`src/rtl/pc_seq_ctrl_pkg.sv`:
```
// rtl/pc_seq_ctrl_pkg.sv - shared state encodings and default addresses for the PC sequencer
package pc_seq_ctrl_pkg;

    typedef enum logic [1:0] {
        ST_RUN      = 2'd0,
        ST_INT_PEND = 2'd1,
        ST_HANDLER  = 2'd2
    } seq_state_t;

    localparam logic [31:0] RESET_PC   = 32'h0000_3000;
    localparam logic [31:0] HANDLER_PC = 32'h0000_4180;

endpackage

```
`src/rtl/pc_mux.sv`:
```
// rtl/pc_mux.sv - next-PC priority select: interrupt > eret > branch > sequential
module pc_mux
    import pc_seq_ctrl_pkg::*;
(
    input  logic        sel_int,
    input  logic        sel_eret,
    input  logic        sel_br,
    input  logic [31:0] pc,
    input  logic [31:0] br_target,
    input  logic [31:0] epc,
    output logic [31:0] npc
);

    always_comb begin
        npc = pc + 32'd4;
        if (sel_int) begin
            npc = HANDLER_PC;
        end else if (sel_eret) begin
            npc = epc;
        end else if (sel_br) begin
            npc = br_target;
        end
    end

endmodule

```
`src/rtl/pc_seq_ctrl.sv`:
```
// rtl/pc_seq_ctrl.sv - next-PC sequencer with stall gating and interrupt-entry/ERET state machine
module pc_seq_ctrl
    import pc_seq_ctrl_pkg::*;
(
    input  logic        clk,
    input  logic        reset,
    input  logic [31:0] pc,
    input  logic        hazard_stall,
    input  logic        md_stall,
    input  logic        br_valid,
    input  logic [31:0] br_target,
    input  logic        int_req,
    input  logic        eret,
    input  logic [31:0] epc,
    output logic [31:0] npc,
    output logic        pc_we,
    output logic        flush_f,
    output logic        int_ack,
    output logic        in_handler
);

    seq_state_t  r_state;
    seq_state_t  w_next_state;
    logic        w_stall_any;
    logic        w_sel_int;
    logic        w_sel_eret;
    logic        w_sel_br;
    logic        w_pc_we;
    logic        w_flush;
    logic        w_ack;
    logic [31:0] w_mux_npc;

    assign w_stall_any = hazard_stall | md_stall;

    always_ff @(posedge clk or negedge reset) begin
        if (!reset) begin
            r_state <= ST_RUN;
        end else begin
            r_state <= w_next_state;
        end
    end

    always_comb begin
        w_next_state = r_state;
        w_sel_int    = 1'b0;
        w_sel_eret   = 1'b0;
        w_sel_br     = 1'b0;
        w_pc_we      = 1'b0;
        w_flush      = 1'b0;
        w_ack        = 1'b0;
        case (r_state)
            ST_INT_PEND: begin
                // Branch/eret are dropped here; a withdrawn request just resumes sequential fetch
                if (!int_req) begin
                    w_next_state = ST_RUN;
                    w_pc_we      = !w_stall_any;
                end else if (!w_stall_any) begin
                    w_sel_int    = 1'b1;
                    w_pc_we      = 1'b1;
                    w_flush      = 1'b1;
                    w_ack        = 1'b1;
                    w_next_state = ST_HANDLER;
                end
            end
            ST_HANDLER: begin
                if (!w_stall_any) begin
                    w_pc_we = 1'b1;
                    if (eret) begin
                        w_sel_eret   = 1'b1;
                        w_flush      = 1'b1;
                        w_next_state = ST_RUN;
                    end else begin
                        w_sel_br = br_valid;
                    end
                end
            end
            default: begin
                // RUN, and any unused encoding recovers through RUN
                w_next_state = ST_RUN;
                if (int_req) begin
                    if (!w_stall_any) begin
                        w_sel_int    = 1'b1;
                        w_pc_we      = 1'b1;
                        w_flush      = 1'b1;
                        w_ack        = 1'b1;
                        w_next_state = ST_HANDLER;
                    end else begin
                        w_next_state = ST_INT_PEND;
                    end
                end else if (!w_stall_any) begin
                    w_pc_we = 1'b1;
                    if (eret) begin
                        w_sel_eret = 1'b1;
                        w_flush    = 1'b1;
                    end else begin
                        w_sel_br = br_valid;
                    end
                end
            end
        endcase
    end

    pc_mux u_pc_mux (
        .sel_int   (w_sel_int),
        .sel_eret  (w_sel_eret),
        .sel_br    (w_sel_br),
        .pc        (pc),
        .br_target (br_target),
        .epc       (epc),
        .npc       (w_mux_npc)
    );

    assign npc        = reset ? w_mux_npc : RESET_PC;
    assign pc_we      = reset & w_pc_we;
    assign flush_f    = reset & w_flush;
    assign int_ack    = reset & w_ack;
    assign in_handler = reset & (r_state == ST_HANDLER);

endmodule
```
`config.mk`:
```
export PLATFORM = asap7
export DESIGN_NAME = pc_seq_ctrl
export DESIGN_NICKNAME = d
export VERILOG_FILES = /design/src/rtl/pc_seq_ctrl_pkg.sv /design/src/rtl/pc_mux.sv /design/src/rtl/pc_seq_ctrl.sv
export SDC_FILE = /design/constraint.sdc
export NUM_CORES = 1
export LEC_CHECK = 0
export BUFFER_PORTS_ARGS = -buffer_cell BUFx4_ASAP7_75t_R
export CAP_MARGIN = 20
export CORE_AREA = 0.5 0.5 8.7 8.9
export CORNER = BC
export CTS_CLUSTER_SIZE = 16
export DETAILED_ROUTE_END_ITERATION = 16
export DIE_AREA = 0 0 9.2 9.4
export PLACE_DENSITY_LB_ADDON = 0.1
export RECOVER_POWER = 100
export SYNTH_ARGS = -nofsm -noshare
export SYNTH_HDL_FRONTEND = slang
export SYNTH_SLANG_ARGS = --single-unit
```
`constraint.sdc`:
```
# times in ps, capacitances in fF
create_clock -name clk -period 290 [get_ports clk]
set_clock_uncertainty 20 [all_clocks]
set_input_delay 72.5 -clock clk [delete_from_list [all_inputs] [get_ports clk]]
set_output_delay 72.5 -clock clk [all_outputs]
set_load 3 [all_outputs]
```
---- Word level (Yosys, flattened, before mapping) ----
Index checks and enable logic that the tools add are counted.
operators by class
  add/sub/neg operators ................... 1
  $mul .................................... 0
  div/mod/pow operators ................... 0
  order comparisons ....................... 0
  eq/ne operators ......................... 5
  shift-type cells ........................ 0
  multiplexer cells ....................... 26
  bitwise logic cells ..................... 5
  reductions and logical operators ........ 2
operators by type and width
  kind                                           number
  two-way mux 32 bit                             4
  adder 32 x 3 -> 32 bit, second input constant  1
  two-way mux 1 bit                              12
  two-way mux 2 bit                              6
  one-hot mux 1 bit (2 select lines)             3
  AND 1 bit                                      4
  != test 2 bit, second input constant           2
  one-hot mux 2 bit (2 select lines)             1
  != test 3 bit, second input constant           1
  AND reduction 3 bit                            1
  == test 2 x 1 -> 1 bit, second input constant  1
  == test 2 bit, second input constant           1
  logical NOT 1 bit                              1
  bitwise OR 1 bit                               1
word-level totals
  bits in registers ....................... 2
  bits in latches ......................... 0
  memory bits (writable) .................. 0
  bits in read-only memories .............. 0
  output and inout bits ................... 36
  word-level logic and storage cells ...... 40
  memories ................................ 0

---- Logic depth before layout (Yosys ltp) ----
Gate-level depths: netlist (run 1).
  depth in word-level cells ............... 8
  gate-level depth with buffers ........... 7
  mapped depth without buffers ............ 5

---- Hierarchy ----
Synthesis (run 1) repeated with hierarchy kept, for this count alone.
second synthesis, totals
  cell total of the unflattened synthesis .. 272
  area, all modules ....................... 27.746 um^2
modules (own cells, without submodules)
  module       times used  cells each  area each (um^2)
  pc_mux       1           215         22.220
  pc_seq_ctrl  1           57          5.526

---- Worst setup path before layout (run 1) ----
Ideal clock, no wire load.
  kind .................................... in2out
  from .................................... input pc[8]
  to ...................................... output npc[28]
  arrival ................................. 220.5 ps
  data required time ...................... 197.5 ps
  path slack .............................. -23.0 ps
  cell stages on the path ................. 6
  cell sequence ........................... BUFx6f -> AND4x2 -> AND4x2 -> AND5x1 -> XOR2x1 -> AO221x2
on the way
  word-level cells in the longest chain between the ends .. 5
ends and longest elaborated chain
  element                 RTL line            RTL
  start: declaration      pc_seq_ctrl.sv:7    input logic [31:0] pc,
  adder 32 x 3 -> 32 bit  pc_mux.sv:15        npc = pc + 32'd4;
  two-way mux 32 bit      pc_mux.sv:20        end else if (sel_br) begin
  two-way mux 32 bit      pc_mux.sv:18        end else if (sel_eret) begin
  two-way mux 32 bit      pc_mux.sv:16        if (sel_int) begin
  two-way mux 32 bit      pc_seq_ctrl.sv:113  assign npc = reset ? w_mux_npc : RESET_PC;
  end: declaration        pc_seq_ctrl.sv:15   output logic [31:0] npc,
No other way between the ends.

---- Final worst setup path (run 1) ----
  from .................................... input pc[5]
  to ...................................... output npc[20]
Same word-level chain as after synthesis.

==> flow_metrics.py, run 1 <==
metrics = {
    "outcome": {
        "status": "finished, violations left",
        "violations": "negative setup slack",
    },
    "power": {
        "power_mw": 0.274,
        "ir_drop_uv": 1160,
        "comb_power_share_pct": 89.2,
        "swShare_pct": 35.3,
        "pwr-share-clk_pct": 7.0,
        "powerDensity_mw_per_mm2": 5010,
        "seq_power_share_pct": 3.9,
        "p_leak_nw": 40.9,
        "intPower_mw": 0.177,
        "power_switching_mw": 0.0969,
    },
    "timing": {
        "finalCritPeriodShare_pct": 113,
        "finalHoldViolCount": 0,
        "timing.fmax_mhz": 3050,
        "slew_violations": 0,
        "rsz0062_at_grt": "true",
        "slew_headroom_pct": 89.1,
        "setup_viol": 32,
        "fin_crit_ps": 328,
        "tightest_slew_ps": 34.9,
        "final.setup.worst_slack_ps": -37.8,
    },
    "placed_design": {
        "dpl.cell_count": 491,
        "place_congestion": 0.547,
        "port_buffers": 138,
        "dp_hpwl_um": 797,
        "place_ws_ps": -53.6,
    },
    "finish": {
        "diodes": 0,
        "syn_to_final_growth_pct": 108,
        "largest_reg_flops": 2,
        "top_register": "r_state",
        "fin_nets": 557,
        "reg_top3": "r_state: 2 flops",
        "multiInputGateArea_sq_um": 26.1,
        "nFillCells": 310,
        "layout-drive-gt1-share_pct": 75.0,
        "final_cells": 512,
        "final_util_pct": 82.9,
        "final-seq-area_sq_um": 0.758,
    },
    "critical_path": {
        "critPathMaxFanout": 5,
        "cp_common_cell": "AND4x2",
        "path_cells": "BUFx6f > AND4x2 > AND4x2 > AND4x1 > XOR2x2 > AO221x1 > BUFx4f",
        "crit_family": "simple AND/OR/NAND/NOR gates",
        "r2r_slack_ps": 138,
        "slowest_delay_ps": 33,
        "end_kind": "output pin",
        "worst_ep_required_time_ps": 198,
        "crit_buf_inv": 2,
        "reg2reg_depth": 4,
        "slowest_stage": "AND4x2",
        "crit_type": "input port to output pin",
        "r2r_end": "r_state[1]",
        "cp-start-kind": "input port",
        "r2r-start": "r_state[0]",
        "worst_ep_arrival_time_ps": 235,
    },
    "logic_synthesis": {
        "yosys.area_share.xor_xnor_pct": 14.9,
        "synth_comb_area_leader": "simple AND/OR/NAND/NOR gates",
        "synthTopCellsByArea": "AND4x1 (10%), XNOR2x2 (6.7%), OA21x2 (6.2%)",
        "synth_area_leader_cell": "AND4x1",
        "synthAdderAreaFrac_pct": 0.998,
        "syn_area_per_cell_sq_um": 0.111,
        "synth-main-ff-cell": "DFFASRHQNx1",
        "synth_area_sq_um": 26.3,
        "yosysMostFrequentCell": "AND4x1",
        "syn-instance-count": 236,
        "ys_warn_count": 1,
        "synth_top_area_share_pct": 10.5,
        "yosys.area_share.simple_pct": 44.2,
        "synth_compound_area_share_pct": 30.3,
        "synth_seq_cells": 2,
        "async_reset_ff_share_pct": 100,
        "netlist_top_cells_count": "AND4x1 (27), AND3x1 (17), OA21x2 (16), AND2x2 (15), OA211x2 (13)",
        "yosysSeqAreaShare_pct": 2.88,
        "synth.distinct_cells": 35,
    },
    "worst_hold_path": {
        "min_path_type": "input port to asynchronous set/reset pin",
    },
    "clock_tree": {
        "cts_tree": "done",
        "h-tree-depth": 1,
        "cts-root-buf": "BUFx2",
        "numCtsBuffers": 3,
        "clock-sinks": 2,
        "cts_hold_buf": 0,
        "clk_latency_ps": 24,
        "clk_pin_slew_worst_paths_ps": 6,
        "clockBufferDepth": 2,
    },
    "grt": {
        "gr-total-overflow": 0,
        "grt_pass1_wl_mm": 1.63,
        "grt_usage_pct": 14.4,
        "grt_pass1_vias": 3435,
        "grt_max_degree": 19,
    },
    "floorplan": {
        "rows": 30,
        "io_pins": 139,
        "die_h_um": 9.40,
        "die_area_sq_um": 86.5,
        "core_sq_um": 66.0,
        "initial_utilization_pct": 39.8,
        "die_w_um": 9.20,
    },
    "route": {
        "detail-route-antenna-nets": 0,
        "first_pass_iters": 4,
        "wl_m4_um": 99,
        "first_iter_violations": 87,
        "wl_mm": 1.08,
        "wl_m3_um": 544,
        "avgRoutedWirePerCell_um": 2.12,
        "via_per_inst": 7.11,
        "drc_errors": 0,
        "wl_m2_um": 373,
        "dr_total_vias": 3641,
    },
    "flow_run": {
        "cap_violations": 0,
    },
}
[through the flow]
| stage | cell area [sq um] | hold WS, ps | TNS (ps) |
|---|---|---|---|
| after floorplan | 26.9 | 35.6 | -193 |
| after detailed placement | 47.6 | 47.5 | -1330 |
| after CTS | 53.5 | 41.9 | -753 |
| after global routing | 54.7 | 46.3 | -867 |
| after global placement | 47.6 | 46.6 | -1319 |
| final | 54.7 | 45.6 | -778 |
[cell families (layout without fill, tap and decap cells)]
group | Yosys count | count (layout)
AOI/OAI and AO/OA | 66 | 66
other | 1 | 2
buffers and inverters | 26 | 239
xor gates and xnor gates | 24 | 24
DFF | 2 | 2
adders and majority gates | 2 | 2
and+or+nand+nor | 115 | 117
[per-layer routing]
metal  vias up  GRT usage [%]  share of wire (%)
M1        1374              -                  -
M2        1863           31.2                 34
M3         315           30.6                 50
M4          89           2.57                9.1
M5           0           4.92                6.1
M6           0              0                  0
M7           -              0                  0
[timing repair]
action,in CTS,in global routing
setup endpoints to repair,32,32
gates cloned,3,0
pin swaps,68,42
resized for setup,119,24
setup buffers,9,6
[worst register-to-register path: cells and delay by family, from the launching register on]
family                 cells  stage delay [ps]
flip-flops                 1               44
AND/OR/NAND/NOR            1               17
AO/OA/AOI/OAI              1               25
buffers and inverters      2               32
[placed cells by master, fill, tap and decap left out, types with 3 or more instances in the layout]
cell type	instances
OA31x2	3
BUFx3	67
XOR2x1	5
NAND2x1	11
AND2x4	4
BUFx4	81
AO32x1	7
BUFx6f	44
BUFx4f	23
XNOR2x2	11
OA21x2	16
AND4x1	27
AND4x2	8
AND2x2	11
AO221x1	8
AND3x1	12
BUFx12f	7
AO221x2	3
XOR2x2	8
AO21x1	10
OR4x1	7
BUFx2	5
AND5x2	10
INVx1	10
AND3x4	3
OR2x2	10
OA211x2	13
[worst max path at each step]
stage                from      end  depth (start not counted)
finish              pc[5]  npc[20]                          7
global route        pc[5]  npc[20]                          7
CTS                 pc[2]  npc[20]                          7
detailed placement  pc[5]  npc[21]                          8
global placement    pc[2]  npc[21]                          8
floorplan           pc[2]  npc[23]                          6
[power by group through the flow]
| stage | clock network (mW) | logic, mW | registers (mW) |
|---|---|---|---|
| 6_report | 0.0192 | 0.245 | 0.0106 |
| 3_5_place_dp | 0 | 0.208 | 0.0106 |
| 3_3_place_gp | 0 | 0.206 | 0.0106 |
| 2_1_floorplan | 0 | 0.0920 | 0.0108 |
| 5_1_grt | 0.0199 | 0.250 | 0.0106 |
| 4_1_cts | 0.0191 | 0.236 | 0.0106 |
[cell type report]
cell class	count	share of cell area (%)
Tie cell	2	0.160
Tap cell	60	3.20
Sequential cell	2	1.38
Timing Repair Buffer	224	46.0
Clock buffer	3	0.399
Multi-Input combinational cell	209	47.7
Inverter	12	1.07
Note: power is estimated with default switching activity, not from simulation.
==> inputs of run 2 (changes only) <==
--- a/config.mk
+++ b/config.mk
@@ -12,7 +12,7 @@
 export CTS_CLUSTER_SIZE = 16
 export DETAILED_ROUTE_END_ITERATION = 16
 export DIE_AREA = 0 0 9.2 9.4
-export PLACE_DENSITY_LB_ADDON = 0.1
+export PLACE_DENSITY = 0.78
 export RECOVER_POWER = 100
 export SYNTH_ARGS = -nofsm -noshare
 export SYNTH_HDL_FRONTEND = slang
==> run 2 against run 1 <==
The run still ends with negative setup slack unresolved. Design area down 5.1%. Highest routed layer unchanged. Fmax down 1.9%. Die area unchanged. Worst hold slack worse by 1.0 ps. Critical path depth up 1. Via count down 2.0%.
==> flow_metrics.py, run 2 (synthesized netlist as in run 1, its figures left out) <==
metrics = {
    "outcome": {
        "status": "finished, violations left",
        "violations": "negative setup slack",
    },
    "grt": {
        "gr-total-overflow": 0,
        "grt_util_m2_pct": 31.0,
        "use_m3_pct": 28.5,
        "grt_usage_pct": 14.0,
        "grt_max_degree": 19,
        "grt_pass1_vias": 3444,
        "top_usage_layer": "M2",
        "grt_pass1_wl_mm": 1.59,
        "grt_use_m4_pct": 2.57,
    },
    "floorplan": {
        "io_pins": 139,
        "rows": 30,
        "die_w_um": 9.20,
        "core_sq_um": 66.0,
        "die_h_um": 9.40,
        "die_area_sq_um": 86.5,
        "initial_utilization_pct": 39.8,
    },
    "finish": {
        "layout.cells.most_common": "BUFx4",
        "final_cells": 506,
        "reg_top3": "r_state: 2 flops",
        "top_register": "r_state",
        "layout-drive-gt1-share_pct": 74.4,
        "final_util_pct": 78.7,
        "fin_nets": 551,
        "syn_to_final_growth_pct": 97.7,
        "nFillCells": 319,
        "final-seq-area_sq_um": 0.758,
        "multiInputGateArea_sq_um": 25.5,
        "diodes": 0,
        "mostFrequentLayoutCells": "BUFx4 (94), BUFx3 (70), BUFx6f (29), AND4x1 (27), BUFx4f (23)",
        "largest_reg_flops": 2,
    },
    "critical_path": {
        "worst_ep_required_time_ps": 198,
        "crit_start": "pc[4]",
        "path_cells": "BUFx6f > AND4x2 > BUFx3 > AND5x2 > AND4x1 > XOR2x1 > AO221x2 > BUFx6f",
        "slowest_delay_ps": 37,
        "crit_family": "simple AND/OR/NAND/NOR gates",
        "cp-start-kind": "input port",
        "critPathMaxFanout": 8,
        "r2r-start": "r_state[0]",
        "reg2reg_depth": 5,
        "r2r_slack_ps": 130,
        "end_kind": "output pin",
        "slowest_stage": "AND4x2",
        "worst_ep_arrival_time_ps": 242,
        "cp.depth": 8,
        "crit_buf_inv": 3,
        "crit_type": "input port to output pin",
        "cp_common_cell": "BUFx6f",
        "crit_path_end": "npc[19]",
        "r2r_end": "r_state[1]",
    },
    "timing": {
        "timing.fmax_mhz": 2990,
        "setup_viol": 32,
        "finalHoldViolCount": 0,
        "slew_violations": 0,
        "final.setup.worst_slack_ps": -44.2,
        "finalCritPeriodShare_pct": 115,
        "tightest_slew_ps": 53.8,
        "hold_ws_ps": 44.6,
        "rsz0062_at_grt": "true",
        "fin_crit_ps": 334,
        "slew_headroom_pct": 83.2,
    },
    "clock_tree": {
        "clk_pin_slew_worst_paths_ps": 6,
        "clockBufferDepth": 2,
        "h-tree-depth": 1,
        "cts_tree": "done",
        "clk_latency_ps": 25,
        "numCtsBuffers": 3,
        "cts-root-buf": "BUFx2",
        "clock-sinks": 2,
    },
    "placed_design": {
        "dpl.cell_count": 493,
        "place_congestion": 0.548,
        "dp_hpwl_um": 807,
        "port_buffers": 138,
    },
    "route": {
        "wl_um": 996,
        "first_iter_violations": 99,
        "via_per_inst": 7.06,
        "dr_total_vias": 3570,
        "drc_errors": 0,
        "first_pass_iters": 4,
        "detail-route-antenna-nets": 0,
        "avgRoutedWirePerCell_um": 1.97,
    },
    "flow_run": {
        "cap_violations": 0,
    },
    "power": {
        "ir_drop_uv": 1300,
        "p_leak_nw": 38.7,
        "powerDensity_mw_per_mm2": 4930,
    },
    "worst_hold_path": {
        "min_path_type": "input port to asynchronous set/reset pin",
    },
}
==> run 2: cell count changes in the layout (fill, tap and decap cells not counted), moves of 2 or more <==
cell,delta
AND2x4,-3
NAND2x2,+2
NAND2x1,-2
BUFx3,+3
BUFx4,+13
AND2x2,+3
BUFx12f,-6
AND3x4,-2
BUFx6f,-15
AND3x1,+3
==> run 2: what timing repair did <==
item / CTS / global route
hold buffers: 0 / 0
gates resized for setup: 88 / 7
setup endpoints to repair: 32 / 32
setup buffers: 7 / 2
cloned: 2 / 0
pin swaps: 46 / 24
==> run 2: final cells by class <==
cell class,instances,area share [%]
multi-input combinational,207,49.0
tap,60,3.37
tie,2,0.168
sequential,2,1.46
clock buffer,3,0.421
inverter,12,1.12
timing repair buffer,220,44.5
==> run 2: power by group <==
part / total (mW) / internal [mW] / switching [mW] / leakage (nW)
Combinational: 0.225 / 0.139 / 0.0860 / 38.3
Sequential: 0.0105 / 0.00930 / 0.00118 / 0.222
Clock: 0.0202 / 0.0135 / 0.00667 / 0.130
Total: 0.256 / 0.162 / 0.0939 / 38.7
==> run 2: per-stage QoR <==
stage / power (mW) / worst slack [ps] / instance area, sq um / TNS (ps)
after floorplan: 0.103 / -18.5 / 26.9 / -193
after CTS: 0.254 / -42.6 / 51.9 / -945
after detailed placement: 0.218 / -54.4 / 47.7 / -1279
final: 0.256 / -44.2 / 52.0 / -978
after global routing: 0.262 / -47.5 / 52.0 / -1057
after global placement: 0.217 / -53.3 / 47.7 / -1252
==> run 2: how the worst min path moves through the flow <==
stage | start | to | slack (ps) | cells after the start
after global routing | reset | r_state[0] | 45 | 2
after CTS | reset | r_state[1] | 41 | 2
after floorplan | reset | r_state[0] | 36 | 0
after global placement | r_state[1] | r_state[0] | 46 | 2
final | reset | r_state[0] | 45 | 2
after detailed placement | r_state[1] | r_state[0] | 46 | 2
==> run 2: metal layers <==
metal,wire length [um],part of all wire [%]
M5,68,6.8
M6,0,0
M7,0,0
M4,109,11
M3,471,47
M2,346,35
==> inputs of run 3 (changes only) <==
--- a/config.mk
+++ b/config.mk
@@ -7,12 +7,14 @@
 export LEC_CHECK = 0
 export BUFFER_PORTS_ARGS = -buffer_cell BUFx4_ASAP7_75t_R
 export CAP_MARGIN = 20
-export CORE_AREA = 0.5 0.5 8.7 8.9
+export CELL_PAD_IN_SITES_DETAIL_PLACEMENT = 0
+export CELL_PAD_IN_SITES_GLOBAL_PLACEMENT = 1
+export CORE_AREA = 0.5 0.5 10.3 10.5
 export CORNER = BC
 export CTS_CLUSTER_SIZE = 16
 export DETAILED_ROUTE_END_ITERATION = 16
-export DIE_AREA = 0 0 9.2 9.4
-export PLACE_DENSITY = 0.78
+export DIE_AREA = 0 0 10.8 11
+export PLACE_DENSITY_LB_ADDON = 0.1
 export RECOVER_POWER = 100
 export SYNTH_ARGS = -nofsm -noshare
 export SYNTH_HDL_FRONTEND = slang
==> constraint.sdc (replaced) <==
# times in ps, capacitances in fF
create_clock -name clk -period 290 [get_ports clk]
set_clock_uncertainty 20 [all_clocks]
set_input_delay 43.5 -clock clk [delete_from_list [all_inputs] [get_ports clk]]
set_output_delay 43.5 -clock clk [all_outputs]
set_load 3 [all_outputs]
==> run 3 against run 2 <==
The run now ends clean. Clock power fell by 5%. Sequential cell count did not move. Global-route usage fell by 4.5 points. Cell count fell by 8.7%. First-iteration DRC count fell by 43%. Register-to-register slack improved by 25 ps. Power fell by 14%. Critical path type is now flip-flop to output pin.
==> flow_metrics.py, run 3 (synthesized netlist as in run 1, its figures left out) <==
metrics = {
    "placed_design": {
        "placedInstanceArea_sq_um": 43.5,
        "dpl.cell_count": 457,
        "port_buffers": 138,
        "dp_hpwl_um": 818,
        "place_congestion": 0.541,
    },
    "power": {
        "power_switching_mw": 0.0825,
        "seq_power_share_pct": 4.8,
        "swShare_pct": 37.5,
        "intPower_mw": 0.137,
        "ir_drop_uv": 1550,
        "p_leak_nw": 30.7,
        "comb_power_share_pct": 86.4,
        "power_mw": 0.220,
        "pwr-share-clk_pct": 8.7,
        "powerDensity_mw_per_mm2": 4970,
    },
    "floorplan": {
        "rows": 36,
        "die_w_um": 10.8,
        "die_h_um": 11,
        "io_pins": 139,
        "core_sq_um": 94.5,
        "die_area_sq_um": 119,
        "initial_utilization_pct": 27.8,
    },
    "finish": {
        "fin_nets": 495,
        "largest_reg_flops": 2,
        "post-route-cell-area_sq_um": 44.2,
        "final_cells": 462,
        "final-seq-area_sq_um": 0.758,
        "mostFrequentLayoutCells": "BUFx4 (136), AND4x1 (27), BUFx3 (19), OA21x2 (16)",
        "top_register": "r_state",
        "layout-drive-gt1-share_pct": 67.9,
        "reg_top3": "r_state: 2 flops",
        "layout.cells.most_common": "BUFx4",
        "final_util_pct": 46.8,
        "multiInputGateArea_sq_um": 24.0,
        "nFillCells": 566,
        "diodes": 0,
        "syn_to_final_growth_pct": 68.3,
    },
    "critical_path": {
        "cp-start-kind": "flip-flop",
        "critPathMaxFanout": 14,
        "r2r_slack_ps": 155,
        "worst_ep_arrival_time_ps": 223,
        "crit_type": "flip-flop to output pin",
        "worst_ep_required_time_ps": 227,
        "end_kind": "output pin",
    },
    "route": {
        "first_iter_violations": 56,
        "dr_total_vias": 3223,
        "first_pass_iters": 4,
        "via_per_inst": 6.98,
        "drc_errors": 0,
        "wl_um": 971,
        "avgRoutedWirePerCell_um": 2.10,
        "detail-route-antenna-nets": 0,
    },
    "timing": {
        "rsz0062_at_grt": "true",
        "finalCritPeriodShare_pct": 98.9,
        "slew_violations": 0,
        "setup_viol": 0,
        "final.setup.tns_ps": 0,
        "finalHoldViolCount": 0,
        "timing.fmax_mhz": 3490,
        "slew_headroom_pct": 88.2,
        "tightest_slew_ps": 37.8,
        "fin_crit_ps": 287,
    },
    "clock_tree": {
        "clock-sinks": 2,
        "cts-root-buf": "BUFx2",
        "cts_tree": "done",
        "h-tree-depth": 1,
        "clockBufferDepth": 2,
        "clk_pin_slew_worst_paths_ps": 6,
        "numCtsBuffers": 3,
        "clk_latency_ps": 24,
    },
    "grt": {
        "grt_pass1_wl_mm": 1.46,
        "grt_usage_pct": 9.51,
        "grt_pass1_vias": 3073,
        "gr-total-overflow": 0,
        "grt_max_degree": 16,
    },
    "outcome": {
        "status": "complete, no violations",
    },
    "flow_run": {
        "cap_violations": 0,
    },
    "worst_hold_path": {
        "min_path_type": "input port to asynchronous set/reset pin",
    },
}
==> run 3: changes by cell type in the layout (fill, tap and decap cells not counted), moves of 3 or more <==
| cell | previous run | this run |
|---|---|---|
| AND5x1 | 3 | 9 |
| AND5x2 | 9 | 3 |
| BUFx3 | 70 | 19 |
| BUFx4 | 94 | 136 |
| BUFx4f | 23 | 4 |
| BUFx6f | 29 | 2 |
| NAND2x1 | 9 | 12 |
| NAND2x2 | 3 | 0 |
==> run 3: final timing paths <==
check                            from    endpoint  cells past startpoint
max                        r_state[1]     npc[19]                      6
min                             reset  r_state[0]                      2
max reg2reg                r_state[0]  r_state[1]                      3
min reg2reg                r_state[1]  r_state[0]                      2
max in group asynchronous       reset  r_state[1]                      2
min in group clk              int_req  r_state[0]                      3
==> run 3: stage by stage <==
step                      setup WS, ps  hold WS (ps)
final                             3.30          11.4
after global routing             -1.29          11.2
after detailed placement          2.64          28.0
after global placement            4.01          27.6
after CTS                         1.14          11.5
after floorplan                   34.4          6.60
==> run 3: worst max-delay path, cell delays in order (launching register included) <==
cell and delay, ps:
DFFASRHQNx1 49, MAJx2 28, OR3x2 40, BUFx6f 22, AND4x1 12, AO221x2 24, BUFx4 20
==> run 3: repair_timing <==
item,CTS,global route
hold endpoints to repair,1,0
endpoints found under the setup margin,6,14
hold buffers,1,0
setup buffers,1,0
resized for setup,3,8
pin swaps,1,5
==> run 3: area by class of cell <==
| class | count | area share [%] |
|---|---|---|
| inverter | 12 | 1.25 |
| sequential | 2 | 1.71 |
| timing repair buffer | 164 | 37.3 |
| multi-input combinational | 207 | 54.3 |
| tie | 2 | 0.198 |
| tap | 72 | 4.75 |
| clock buffer | 3 | 0.494 |
==> run 3: per-layer routing <==
layer  track usage (%)  up-vias  wire length, um
M1                   -     1245                -
M7                   0        -                0
M3                18.1      231              428
M5                4.33        0               82
M6                   0        0                0
M2                22.5     1650              378
M4                1.47       97               81
==> run 3: power by group through the flow <==
stage / sequential, mW / clock, mW / combinational [mW]
finish: 0.0106 / 0.0192 / 0.190
detailed placement: 0.0105 / 0 / 0.189
floorplan: 0.0108 / 0 / 0.0897
global placement: 0.0105 / 0 / 0.189
CTS: 0.0105 / 0.0194 / 0.190
global route: 0.0107 / 0.0203 / 0.197
